===== config.mk =====
export PLATFORM = ihp-sg13g2
export DESIGN_NAME = hazard_ctrl_sb
export DESIGN_NICKNAME = d
export VERILOG_FILES = /design/src/rtl/hazard_ctrl_sb.sv
export SDC_FILE = /design/constraint.sdc
export NUM_CORES = 1
export LEC_CHECK = 0
export ABC_AREA = 1
export BUFFER_PORTS_ARGS = -buffer_cell sg13g2_buf_2
export CAP_MARGIN = 20
export CORE_ASPECT_RATIO = 0.8
export CORE_MARGIN = 25
export CORE_UTILIZATION = 57
export DETAILED_ROUTE_END_ITERATION = 8
export MAX_ROUTING_LAYER = Metal4
export PLACE_DENSITY_LB_ADDON = 0.2
export SLEW_MARGIN = 30
export SYNTH_ARGS = -nofsm -noshare
export SYNTH_HDL_FRONTEND = slang
export SYNTH_SLANG_ARGS = --single-unit

===== constraint.sdc =====
create_clock -name clk -period 1.83 [get_ports clk]
set_clock_uncertainty 0.2 [all_clocks]
set_input_delay 0.0915 -clock clk [delete_from_list [all_inputs] [get_ports clk]]
set_output_delay 0.0915 -clock clk [all_outputs]
set_load 0.05 [all_outputs]

===== src/rtl/hazard_ctrl_sb.sv =====
// hazard_ctrl_sb: load-use, branch-flush, stall and mul/div scoreboard hazard control.
// Ports: ID/EX hazard inputs, mul/div issue/done, redirect, stall -> pipe enables/flushes, pc_en,
// status (load_stall, md_stall, sb_busy, stall_timeout). Optional: HAZARD_WATCHDOG_EN.
module hazard_ctrl_sb #(
  parameter int NREGS     = 32,
  parameter int RA_W      = 5,
  parameter int LU_CYCLES = 1,
  parameter int FLUSH_CYC = 1,
  parameter int WD_MAX    = 64
) (
  input  logic             clk,
  input  logic             rst,
  input  logic             id_valid,
  input  logic [RA_W-1:0]  id_rs1,
  input  logic [RA_W-1:0]  id_rs2,
  input  logic             id_rs1_used,
  input  logic             id_rs2_used,
  input  logic [RA_W-1:0]  id_rd,
  input  logic             id_rd_wr,
  input  logic [RA_W-1:0]  ex_rd,
  input  logic             ex_load_inst,
  input  logic             md_issue,
  input  logic [RA_W-1:0]  md_issue_rd,
  input  logic             md_done,
  input  logic [RA_W-1:0]  md_done_rd,
  input  logic             jump_branch_taken,
  input  logic             invalid_inst,
  input  logic             stall,
  output logic             if_id_pipeline_flush,
  output logic             if_id_pipeline_en,
  output logic             id_ex_pipeline_flush,
  output logic             id_ex_pipeline_en,
  output logic             pc_en,
  output logic             load_stall,
  output logic             md_stall,
  output logic [NREGS-1:0] sb_busy,
  output logic             stall_timeout
);

  localparam logic [1:0] S_IDLE  = 2'd0;
  localparam logic [1:0] S_LU    = 2'd1;
  localparam logic [1:0] S_FLUSH = 2'd2;
  localparam int CNT_W = 8;

  logic [1:0]       state, state_n;
  logic [CNT_W-1:0] cnt, cnt_n;
  logic [NREGS-1:0] busy_q, busy_n, busy_eff;
  logic [NREGS-1:0] done_mask, issue_mask;
  logic             lu_hit, sb_hit;

  always_comb begin
    done_mask  = '0;
    issue_mask = '0;
    if (md_done)
      done_mask[md_done_rd] = 1'b1;
    if (md_issue && md_issue_rd != '0)
      issue_mask[md_issue_rd] = 1'b1;
  end

  // A register completing this cycle is forwarded from WB, so it no
  // longer blocks ID. Issue is applied after clear so a same-cycle
  // set/clear of one register leaves it busy.
  always_comb begin
    busy_eff  = busy_q & ~done_mask;
    busy_n    = busy_eff | issue_mask;
    busy_n[0] = 1'b0;
  end

  always_comb begin
    lu_hit = ex_load_inst && (ex_rd != '0) &&
             ((id_rs1_used && id_rs1 == ex_rd) ||
              (id_rs2_used && id_rs2 == ex_rd));
    sb_hit = id_valid &&
             ((id_rs1_used && busy_eff[id_rs1]) ||
              (id_rs2_used && busy_eff[id_rs2]) ||
              (id_rd_wr && busy_eff[id_rd]));
  end

  always_comb begin
    if_id_pipeline_flush = 1'b0;
    if_id_pipeline_en    = 1'b1;
    id_ex_pipeline_flush = 1'b0;
    id_ex_pipeline_en    = 1'b1;
    pc_en                = 1'b1;
    load_stall           = 1'b0;
    md_stall             = 1'b0;
    state_n              = state;
    cnt_n                = cnt;
    if (rst) begin
      if_id_pipeline_flush = 1'b1;
      id_ex_pipeline_flush = 1'b1;
      pc_en                = 1'b0;
      state_n              = S_IDLE;
      cnt_n                = '0;
    end else if (jump_branch_taken) begin
      if_id_pipeline_flush = 1'b1;
      if_id_pipeline_en    = 1'b0;
      id_ex_pipeline_flush = 1'b1;
      if (FLUSH_CYC > 1) begin
        state_n = S_FLUSH;
        cnt_n   = CNT_W'(FLUSH_CYC - 1);
      end else begin
        state_n = S_IDLE;
        cnt_n   = '0;
      end
    end else if (state == S_LU) begin
      // The load has already left EX; just finish the bubble train.
      pc_en                = 1'b0;
      if_id_pipeline_en    = 1'b0;
      id_ex_pipeline_flush = 1'b1;
      load_stall           = 1'b1;
      cnt_n                = cnt - 1'b1;
      if (cnt <= 1) begin
        state_n = S_IDLE;
        cnt_n   = '0;
      end
    end else begin
      if (state == S_FLUSH) begin
        if_id_pipeline_flush = 1'b1;
        cnt_n                = cnt - 1'b1;
        if (cnt <= 1) begin
          state_n = S_IDLE;
          cnt_n   = '0;
        end
      end
      if (lu_hit) begin
        pc_en                = 1'b0;
        if_id_pipeline_en    = 1'b0;
        id_ex_pipeline_flush = 1'b1;
        load_stall           = 1'b1;
        if (LU_CYCLES > 1) begin
          state_n = S_LU;
          cnt_n   = CNT_W'(LU_CYCLES - 1);
        end
      end else if (sb_hit) begin
        pc_en                = 1'b0;
        if_id_pipeline_en    = 1'b0;
        id_ex_pipeline_flush = 1'b1;
        md_stall             = 1'b1;
      end else if (stall) begin
        pc_en             = 1'b0;
        if_id_pipeline_en = 1'b0;
        id_ex_pipeline_en = 1'b0;
      end else if (invalid_inst) begin
        id_ex_pipeline_flush = 1'b1;
      end
    end
  end

  always_ff @(posedge clk) begin
    if (rst) begin
      state  <= S_IDLE;
      cnt    <= '0;
      busy_q <= '0;
    end else begin
      state  <= state_n;
      cnt    <= cnt_n;
      busy_q <= busy_n;
    end
  end

  assign sb_busy = busy_q;

`ifdef HAZARD_WATCHDOG_EN
  localparam int WD_W = $clog2(WD_MAX + 1);

  logic [WD_W-1:0] wd_cnt;
  logic            wd_flag;

  always_ff @(posedge clk) begin
    if (rst) begin
      wd_cnt  <= '0;
      wd_flag <= 1'b0;
    end else if (pc_en) begin
      wd_cnt <= '0;
    end else begin
      if (wd_cnt != WD_W'(WD_MAX))
        wd_cnt <= wd_cnt + 1'b1;
      if (wd_cnt == WD_W'(WD_MAX - 1))
        wd_flag <= 1'b1;
    end
  end

  assign stall_timeout = wd_flag;
`else
  assign stall_timeout = 1'b0;
`endif

endmodule

* Word-level counts from Yosys, hierarchy flattened
Cells that the tools add are included.
Widths: inputs -> output; s select.
** Word-level totals
- Logic and storage cells :: 89
- Output and inout port bits :: 40
- Bits in latches :: 0
- Bits in writable memories :: 0
- Register bits :: 42
- Memory bits (read-only) :: 0
- Memories kept :: 0
** Cells by class
- Divide/modulo/power cells :: 0
- Eq/ne operators :: 4
- Magnitude comparators :: 8
- Reduce and logical (&&, ||, !) cells :: 18
- Shifts and indexed selects :: 0
- Muxes and demuxes :: 51
- $mul :: 0
- Bitwise operators :: 3
- $add $sub $neg :: 1
** Operators with widths (number)
- $mux 32 :: 2
- $mux 1 :: 38
- $and 32x32->32 :: 1
- $not 32->32 :: 1
- $or 32x32->32 :: 1
- $lt 5x6->1 const B :: 5
- $mux 8 :: 3
- $bmux 1 s5 :: 3
- $logic_and 1x1->1 :: 11
- $demux 1 s5 :: 2
- $eq 5x5->1 :: 2
- $ge 5x1->1 const B :: 2
- $reduce_bool 5->1 :: 2
- $le 8x1->1 const B :: 1
- $sub 8x1->8 const B :: 1
- $mux 2 :: 3
- $logic_or 1x1->1 :: 3
- $eq 2x1->1 const B :: 1
- $eq 2x2->1 const B :: 1
- $reduce_bool 2->1 :: 1
- $reduce_or 2->1 :: 1

* Longest topological paths before layout
Gate-level depths: netlist of the first run.
- Depth in word-level cells :: 18
- Mapped depth :: 18
- Gate-level depth less buffers :: 17

* Worst setup path after synthesis of the first run
Ideal clock, no wire load.
- Path type :: input-to-output
- Start point :: in md_done_rd[4]
- End point :: out id_ex_pipeline_en
- Slack :: 0.182 ns
- Cell stages on the path :: 13
- Arrival :: 1.356 ns
- Required time :: 1.538 ns
- Cell sequence :: buf_16 -> inv_8 -> nand3_1 -> o21ai_1 -> nor2b_1 -> nor3_2 -> nand2_2 -> a21oi_2 -> a21oi_2 -> nand2_2 -> nand3_1 -> nand2_2 -> nand3b_1
** Between the ends
- Cells in the longest elaborated chain, start to end :: 18
- Elaborated cells on any way between the ends :: 25
- Those cells by class :: 2 x order compare; 14 x mux; 2 x bitwise; 7 x reduce/logical
** RTL lines
- start, declared :: RTL line 25 : input logic [RA_W-1:0] md_done_rd,
- $lt 5x6->1 (implied by the code) or $ge 5x1->1 (tied branches) :: RTL line 55 : done_mask[md_done_rd] = 1'b1;
- $logic_and 1x1->1 (implied by the code) :: RTL line 55
- $mux 1 (implied by the code) :: RTL line 55
- $demux 1 s5 (*) :: RTL line 55
- $mux 32 (*) :: RTL line 54 : if (md_done)
- $not 32->32 (*) :: RTL line 64 : busy_eff = busy_q & ~done_mask;
- $and 32x32->32 (*) :: RTL line 64
- $bmux 1 s5 (on tied branches) :: RTL line 74, 75
- [... 2 more ...]
- $logic_or 1x1->1 :: RTL line 74 : ((id_rs1_used && busy_eff[id_rs1]) ||
- $logic_or 1x1->1 (*) :: RTL line 75 : (id_rs2_used && busy_eff[id_rs2]) ||
- $logic_and 1x1->1 (*) :: RTL line 73 : sb_hit = id_valid &&
- $mux 1 (*) :: RTL line 135 : end else if (sb_hit) begin
- $mux 1 (*) :: RTL line 126 : if (lu_hit) begin
- $mux 1 (*) :: RTL line 106 : end else if (state == S_LU) begin
- $mux 1 (*) :: RTL line 95 : end else if (jump_branch_taken) begin
- $mux 1 (*) :: RTL line 89 : if (rst) begin
- end, declared :: RTL line 32 : output logic id_ex_pipeline_en,
Mark *: on every way between the ends. The rest lies on a longest branch, timed or not. The select of a mux whose other input is x is not followed.

* Final worst setup path of the first run
- Start point :: in md_done_rd[4]
- End point :: out if_id_pipeline_en
** Between the ends
- Cells in the longest elaborated chain, start to end :: 18
- Elaborated cells on any way between the ends :: 25
- Those cells by class :: 2 x order compare; 14 x mux; 2 x bitwise; 7 x reduce/logical
** RTL lines
- $lt 5x6->1 (implied by the code) or $ge 5x1->1 (tied branches) :: RTL line 55
- $logic_and 1x1->1 (implied by the code) :: RTL line 55
- $mux 1 (implied by the code) :: RTL line 55
- $demux 1 s5 (*) :: RTL line 55
- $mux 32 (*) :: RTL line 54
- $not 32->32 (*) :: RTL line 64
- $and 32x32->32 (*) :: RTL line 64
- $bmux 1 s5 (on tied branches) :: RTL line 74, 75
- [... 2 more ...]
- $logic_or 1x1->1 :: RTL line 74
- $logic_or 1x1->1 (*) :: RTL line 75
- $logic_and 1x1->1 (*) :: RTL line 73
- $mux 1 (*) :: RTL line 135
- $mux 1 (*) :: RTL line 126
- $mux 1 (*) :: RTL line 106
- $mux 1 (*) :: RTL line 95
- $mux 1 (*) :: RTL line 89
- end, declared :: RTL line 30 : output logic if_id_pipeline_en,
Marks and branches as above.

==> impl_metrics.ini, run 1 <==
[synth]
synth.avg_cell_area_um2 = 11.1
muxShareOfSynthArea = 0
synth_comb_area_leader = simple AND/OR/NAND/NOR gates
yosysSeqAreaShare = 0.272
synth-compound-area-share = 0.129
yosys_register_bits = 31
synthXorXnorAreaFrac = 0.00780
syn_inst = 503
yosysWarnings = 1
syn_area_mm2 = 0.00558
netlist-cell-type-count = 32
synth-simple-area-share = 0.467

[setup_path]
r2r_end = sb_busy[19]
crit_family = simple AND/OR/NAND/NOR gates
start_kind = primary input
crit_chain = buf_4 -> inv_8 -> nor3_2 -> buf_2 -> nand2_1 -> nand2_1 -> nand2_1 -> nand3_1 -> a21oi_1 -> nand2_1 -> nand3_1 -> nand3_1 -> nand3_1 -> nand2_2 -> nand3_1 -> nand2_2 -> buf_8
r2r_slack_ps = 900
critPathKind = in2out
cp_common_cell = nand3_1
rr_worst_depth = 6
critPathBufInv = 4
worst_ep_required_time_ps = 1540
critPathSlowestCell = buf_2
crit_fanout = 6
arrival_ps = 1570
cp-end-kind = output port
crit-reg2reg-launch = sb_busy[19]
cp_slowest_stage_delay_ps = 140

[timing]
grt_setup_unrepaired = true
fin_crit_ps = 1860
whs_ps = 21.3
drv_fanout = 0
hold_viol_final = 0
final_max_slew_viol_count = 0
timing.final.setup_violations = 3
finalCritPeriodShare = 1.02
worst_pin_slew_ps = 496
relSlewSlack = 0.802
clock.fmax_mhz = 537
final.setup.worst_slack_ps = -33.5

[run_status]
outcome = finished, violations left
violations = setup timing

[final_layout]
largest_reg_flops = 31
antennaDiodeCount = 0
nFillCells = 497
seq_area_mm2 = 0.00153
final_cell_mix = nand2_1 (130), buf_2 (80), nand3_1 (79)
drive_gt1_frac = 0.268
final_nets = 692
area_growth_pct = 26.8
multi_input_area_mm2 = 0.00346
layout_commonest_cell = nand2_1

[placement]
numPortBuffers = 79
globalplace.congestion = 0.663
dp_slack_ps = -65.0
dp_hpwl_um = 13600

[worst_hold_path]
worstHoldPathCells = 4
hold_class = in2reg
min_from = md_issue_rd[0]
min_to = sb_busy[28]

[power]
intPower_mw = 1.24
worst_ir_drop_vdd_uv = 7940
swShare = 0.253
leakagePower_nw = 190
combinationalPowerShare = 0.211
power_density_mw_per_mm2 = 234
clkPwrFrac = 0.227
power_switching_mw = 0.418
p_seq_frac = 0.563

[drt]
metal4WireLength_um = 1770
routed_via_density = 6.32
first_pass_iters = 5
drt-metal2-wl_um = 8410
drtIter0Drc = 548
drt_wl_total_um = 17700
wl_metal3_um = 7510
drc_errors = 0
vias = 4102
avgRoutedWirePerCell_um = 27.3
ant_nets = 0

[global_routing]
track_usage = 0.138
grt_antenna_before_repair = 0
gr-total-overflow = 0
grt_max_degree = 9
grt_pass1_wl_um = 24900
grt_pass1_vias = 3682

[floorplan]
ioPinCount = 82
rows = 23
start_util = 0.584
taps = 0
coreArea_mm2 = 0.00956
die-area_mm2 = 0.0223
dieHeight_um = 139
die_w_um = 161

[flow_run]
cap_violations = 0

[cts]
cts_tree = built
clk_latency_ps = 220
cts.sink_count = 31
ctsHtreeMaxLevel = 3
clock-root-buffer = buf_4
clkTransAtPathRegs_ps = 40
cts_buffers = 9
cts.path.max_buffers = 2
-- Yosys cell counts, drive strengths merged --
cell,n,area share
nand2,163,0.22
nand3,79,0.13
a21oi,58,0.099
inv,55,0.058
dfrbpq,31,0.27
nor2,30,0.042
buf,27,0.064
nor3,15,0.033
nor2b,12,0.021
o21ai,12,0.019
nand4,5,0.0097
a22oi,4,0.0078
nand2b,3,0.0049
and2,2,0.0032
xnor2,2,0.0052
a221oi,1,0.0026
nand3b,1,0.0023
tiehi,1,0.0013
tielo,1,0.0013
xor2,1,0.0026
-- tightest hold or removal path: stages --
cell     delay (ps)
buf_2            70
nor2_1          130
nand2_1          70
a21oi_1          50
-- power by group through the flow --
stage / clock [mW] / sequential, mW / combinational (mW)
after floorplan: 0 / 0.953 / 0.197
after global placement: 0 / 0.941 / 0.291
after detailed placement: 0 / 0.941 / 0.298
after CTS: 0.372 / 0.930 / 0.308
after global routing: 0.408 / 0.930 / 0.372
final: 0.375 / 0.931 / 0.349
-- metrics by stage --
step | instance area (um2) | power, mW | std cells | setup TNS, ps | util
3_5_place_dp | 6420 | 1.24 | 615 | -143 | 0.672
3_3_place_gp | 6420 | 1.23 | 615 | -50.2 | 0.672
5_1_grt | 7080 | 1.71 | 649 | -277 | 0.741
2_1_floorplan | 5810 | 1.15 | 534 | 0 | -
4_1_cts | 6720 | 1.61 | 636 | 0 | 0.703
6_report | 7080 | 1.65 | 649 | -55.7 | 0.741
-- routing by layer --
layer	GRT usage	share of wire	vias up
Metal3	0.155	0.42	338
Metal1	-	-	1913
Metal4	0.00525	0.10	0
Metal2	0.248	0.48	1851
Metal5	-	0	-
-- repair_timing --
| item | CTS | global route |
|---|---|---|
| hold endpoints to repair | 26 | 0 |
| endpoints found under the setup margin | 3 | 6 |
| hold buffers | 7 | 0 |
| setup buffers | 4 | 14 |
| gates resized for setup | 2 | 51 |
| pin swaps | 3 | 14 |
-- layout make-up --
cell class	count	area share
Multi-Input combinational cell	388	0.488
Sequential cell	31	0.216
Timing Repair Buffer	132	0.195
Inverter	55	0.0482
Tie cell	33	0.0338
Clock buffer	9	0.0184
Clock inverter	1	0.000768
-- kinds of logic after synthesis --
kind of cell	count (synthesis)
and+or+nand+nor	310
buffers and inverters	82
AOI/OAI and AO/OA	75
DFF	31
xor gates and xnor gates	3
other	2
-- worst max-delay path by stage --
stage | end | cells past startpoint | slack, ps | from
2_1_floorplan | id_ex_pipeline_en | 13 | 180 | md_done_rd[4]
3_5_place_dp | if_id_pipeline_en | 16 | -60 | md_done_rd[4]
6_report | if_id_pipeline_en | 17 | -30 | md_done_rd[4]
5_1_grt | if_id_pipeline_en | 17 | -90 | md_done_rd[4]
3_3_place_gp | pc_en | 16 | -30 | md_done_rd[4]
4_1_cts | if_id_pipeline_en | 19 | 6 | md_done_rd[0]
No activity file was read; power rests on OpenSTA's default activity.
==> run 2: changes to the inputs <==
==> constraint.sdc (replaced) <==
create_clock -name clk -period 1.83 [get_ports clk]
set_clock_uncertainty 0.2 [all_clocks]
set_input_delay 0.0915 -clock clk [delete_from_list [all_inputs] [get_ports clk]]
set_output_delay 0.0915 -clock clk [all_outputs]
set_load 0.005 [all_outputs]
==> run 2 against run 1 <==
Net effect: routed wire length decreased by 5.1%; the flow now finishes without violations; setup slack improved by 140 ps; largest cell class unchanged; sequential power about the same; global-route usage fell by 0.25 points; register-to-register slack worse by 250 ps; design area down 1.7%; highest routed layer unchanged; clock power decreased by 5%; non-clock buffer count shrank 8; first-iteration DRC count fell by 15%.
==> impl_metrics.ini, run 2 (synthesized netlist as in run 1, its figures left out) <==
[run_status]
outcome = finished clean

[final_layout]
antennaDiodeCount = 0
drive_gt1_frac = 0.257
layout_commonest_cell = nand2_1
area_growth_pct = 24.6
fin_cells = 641
final_nets = 684
largest_reg_flops = 31
utilization = 0.728
nFillCells = 494
final_cell_mix = nand2_1 (132), nand3_1 (79), buf_2 (79)

[drt]
drc_errors = 0
avgRoutedWirePerCell_um = 26.2
drt_wl_total_um = 16800
routed_via_density = 6.19
vias = 3965
drtIter0Drc = 465
first_pass_iters = 5
ant_nets = 0

[floorplan]
coreArea_mm2 = 0.00956
start_util = 0.584
ioPinCount = 82
die_w_um = 161
taps = 0
rows = 23
dieHeight_um = 139
die-area_mm2 = 0.0223

[cts]
clk_latency_ps = 230
clock-root-buffer = buf_4
ctsHtreeMaxLevel = 3
cts.sink_count = 31
clkTransAtPathRegs_ps = 40
cts_tree = built
cts_buffers = 9
cts.path.max_buffers = 2

[global_routing]
gr-total-overflow = 0
grt_antenna_before_repair = 0
grt_pass1_wl_um = 24500
grt_pass1_vias = 3607
track_usage = 0.135
grt_max_degree = 9

[flow_run]
cap_violations = 0

[setup_path]
crit-reg2reg-launch = sb_busy[1]
cp_slowest_stage_delay_ps = 170
start_kind = primary input
critPathSlowestCell = nand3_1
crit_fanout = 6
critPathLaunch = md_done_rd[3]
arrival_ps = 1440
crit_family = simple AND/OR/NAND/NOR gates
crit_chain = buf_4 -> nand3_1 -> o21ai_1 -> buf_2 -> nor2b_1 -> nor3_2 -> nand2_2 -> a21oi_2 -> a21oi_2 -> nand2_2 -> nand3_1 -> nand2_2 -> nand3_1 -> nand2_1 -> buf_2
worst_ep_required_time_ps = 1540
critPathKind = in2out
cp-end-kind = output port
critPathBufInv = 3

[timing]
clock.fmax_mhz = 579
final.setup.worst_slack_ps = 103
worst_pin_slew_ps = 502
timing.final.setup_violations = 0
drv_fanout = 0
fin_crit_ps = 1730
hold_viol_final = 0
relSlewSlack = 0.800
final_max_slew_viol_count = 0
finalCritPeriodShare = 0.943

[power]
worst_ir_drop_vdd_uv = 5740
leakagePower_nw = 197
power_density_mw_per_mm2 = 229

[placement]
dp_hpwl_um = 13300
globalplace.congestion = 0.642
dp_slack_ps = 44.7
dp.cells = 609
numPortBuffers = 79

[worst_hold_path]
min_from = md_done
hold_class = in2reg
## run 2: cell types whose count changed in the layout (fill, tap and decap cells not counted), sizes merged
cell,change
buf,-9
dlygate4sd3,+1
## run 2: through the flow
stage	hold slack, ps	TNS [ps]	cell area [um2]	total power [mW]
2_1_floorplan	18.2	0	5810	1.12
3_3_place_gp	76.5	0	6380	1.20
3_5_place_dp	78.6	0	6380	1.21
4_1_cts	21.9	0	6630	1.57
5_1_grt	31.5	-88.5	6960	1.65
6_report	21.7	0	6960	1.59
## run 2: report_power, final
group / switching, mW / total (mW) / internal (mW)
logic: 0.186 / 0.304 / 0.118
registers: 0.00468 / 0.930 / 0.926
clock network: 0.176 / 0.358 / 0.181
## run 2: layer usage
metal / routed length [um] / track usage / part of all wire / vias up
Metal3: 7310 / 0.155 / 0.44 / 306
Metal4: 1660 / 0.00323 / 0.099 / 0
Metal5: 0 / - / 0 / -
Metal2: 7810 / 0.242 / 0.47 / 1762
Metal1: - / - / - / 1897
## run 2: worst paths after layout
| check | to | slack, ps | cells after the start |
|---|---|---|---|
| hold / removal | sb_busy[20] | 20 | 4 |
| setup / recovery | if_id_pipeline_en | 100 | 15 |
| hold reg to reg | sb_busy[30] | 160 | 2 |
| setup reg to reg | sb_busy[1] | 650 | 4 |
## run 2: what timing repair did
item | 4_1_cts | 5_1_grt
endpoints found under the hold margin | 25 | 0
hold buffers | 7 | 0
setup buffers | 0 | 16
resized for setup | 0 | 37
endpoints found under the setup margin | 0 | 5
## run 2: area by class of cell
type	instances	area, um2	area share
clock inverters	1	5.44	0.000782
multi-input cells	388	3470	0.499
clock buffers	9	131	0.0188
repair buffers	124	1260	0.181
tie cells	33	240	0.0344
flip-flops and latches	31	1520	0.218
inverters	55	332	0.0477
## run 2: worst min-delay path, stage by stage
cell and delay [ps]:
buf_16 60, nand3_1 70, o21ai_1 100, a21oi_1 70
==> run 3: changes to the inputs <==
--- a/config.mk
+++ b/config.mk
@@ -14,6 +14,7 @@
 export DETAILED_ROUTE_END_ITERATION = 8
 export MAX_ROUTING_LAYER = Metal4
 export PLACE_DENSITY_LB_ADDON = 0.2
+export RECOVER_POWER = 25
 export SLEW_MARGIN = 30
 export SYNTH_ARGS = -nofsm -noshare
 export SYNTH_HDL_FRONTEND = slang
==> run 3 against run 2 <==
Net effect: die area unchanged; highest routed layer unchanged; fmax shrank 0.76%; routed wire length is 0.18% lower.
==> impl_metrics.ini, run 3 (synthesized netlist as in run 1, its figures left out) <==
[run_status]
outcome = finished clean

[power]
power_density_mw_per_mm2 = 230
worst_ir_drop_vdd_uv = 5740
leakagePower_nw = 196

[final_layout]
drive_gt1_frac = 0.232
largest_reg_flops = 31
final_cell_mix = nand2_1 (132), nand3_1 (79), buf_2 (63)
final_nets = 684
fin_cells = 641
area_growth_pct = 24.1
antennaDiodeCount = 0
utilization = 0.725
layout_commonest_cell = nand2_1

[floorplan]
ioPinCount = 82
die-area_mm2 = 0.0223
coreArea_mm2 = 0.00956
die_w_um = 161
rows = 23
start_util = 0.584
taps = 0
dieHeight_um = 139

[timing]
final.setup.worst_slack_ps = 90.3
final_max_slew_viol_count = 0
hold_viol_final = 0
fin_crit_ps = 1740
setup-tns-final_ps = 0
whs_ps = 23.3
drv_fanout = 0
finalCritPeriodShare = 0.951
timing.final.setup_violations = 0
worst_pin_slew_ps = 513
relSlewSlack = 0.795
clock.fmax_mhz = 575

[placement]
numPortBuffers = 79
dp_hpwl_um = 13300
globalplace.congestion = 0.642
dp_slack_ps = 44.7
dp.cells = 609

[drt]
ant_nets = 0
drtIter0Drc = 408
avgRoutedWirePerCell_um = 26.1
drt_wl_total_um = 16800
drc_errors = 0
routed_via_density = 6.10
vias = 3911
first_pass_iters = 5

[global_routing]
grt_pass1_wl_um = 24500
grt_max_degree = 9
track_usage = 0.135
gr-total-overflow = 0
grt_pass1_vias = 3607
grt_antenna_before_repair = 0

[setup_path]
crit-reg2reg-launch = sb_busy[1]
critPathKind = in2out
arrival_ps = 1450
cp_common_cell = nand3_1
start_kind = primary input
crit_fanout = 8
rr_worst_depth = 4
critPathSlowestCell = buf_1
cp-end-kind = output port
crit_chain = buf_2 -> inv_1 -> buf_1 -> nand3_1 -> nand2_1 -> a21oi_1 -> nand2_1 -> nand2_1 -> nand3_1 -> nand3_1 -> nand3_1 -> nand2_2 -> nand3_1 -> nand2_1 -> buf_2
r2r_end = sb_busy[1]
cp_slowest_stage_delay_ps = 200
worst_ep_required_time_ps = 1540
r2r_slack_ps = 650

[cts]
clock-root-buffer = buf_4
clk_latency_ps = 220
ctsHtreeMaxLevel = 3
clkTransAtPathRegs_ps = 40
cts.sink_count = 31
cts.path.max_buffers = 2
cts_buffers = 9
cts_tree = built

[worst_hold_path]
worstHoldPathCells = 4
min_from = md_done
hold_class = in2reg
min_to = sb_busy[20]

[flow_run]
cap_violations = 0
[run 3: how the worst max path moves through the flow]
stage,cells after the start,slack (ps),end,startpoint
after detailed placement,16,40,pc_en,md_done_rd[4]
after CTS,17,40,pc_en,md_done_rd[0]
after global routing,15,-50,if_id_pipeline_en,md_done_rd[3]
after floorplan,14,440,if_id_pipeline_en,md_done_rd[4]
final,15,90,if_id_pipeline_en,id_rd[2]
after global placement,16,70,pc_en,md_done_rd[4]
[run 3: stage by stage]
step | instance area (um2) | power (mW)
floorplan | 5810 | 1.12
global placement | 6380 | 1.20
detailed placement | 6380 | 1.21
CTS | 6630 | 1.57
global route | 6930 | 1.65
finish | 6930 | 1.59
[run 3: area by class of cell]
| class | instances | area (um2) |
|---|---|---|
| inverter | 55 | 332 |
| clock buffer | 9 | 131 |
| sequential | 31 | 1520 |
| fill | 502 | 2630 |
| timing repair buffer | 124 | 1230 |
| multi-input combinational | 388 | 3470 |
| clock inverter | 1 | 5.44 |
| tie | 33 | 240 |
[run 3: what timing repair did]
item | in CTS | in global routing
setup buffers | 0 | 16
endpoints found under the setup margin | 0 | 5
hold buffers | 7 | 0
endpoints found under the hold margin | 25 | 0
resized for setup | 0 | 37
[run 3: power by group]
part	internal (mW)	switching (mW)	total (mW)
logic	0.117	0.186	0.304
clock network	0.181	0.178	0.359
registers	0.926	0.00458	0.930
[run 3: critical path: cells and delay by family]
family / cells / cell delay (ps)
compound gates: 1 / 70
buf+inv: 4 / 480
simple gates: 10 / 810
[run 3: per-layer routing]
metal / vias up / routed length [um] / global-route usage
Metal5: - / 0 / -
Metal4: 0 / 1500 / 0.00323
Metal3: 269 / 7310 / 0.155
Metal2: 1749 / 7950 / 0.242
Metal1: 1893 / - / -
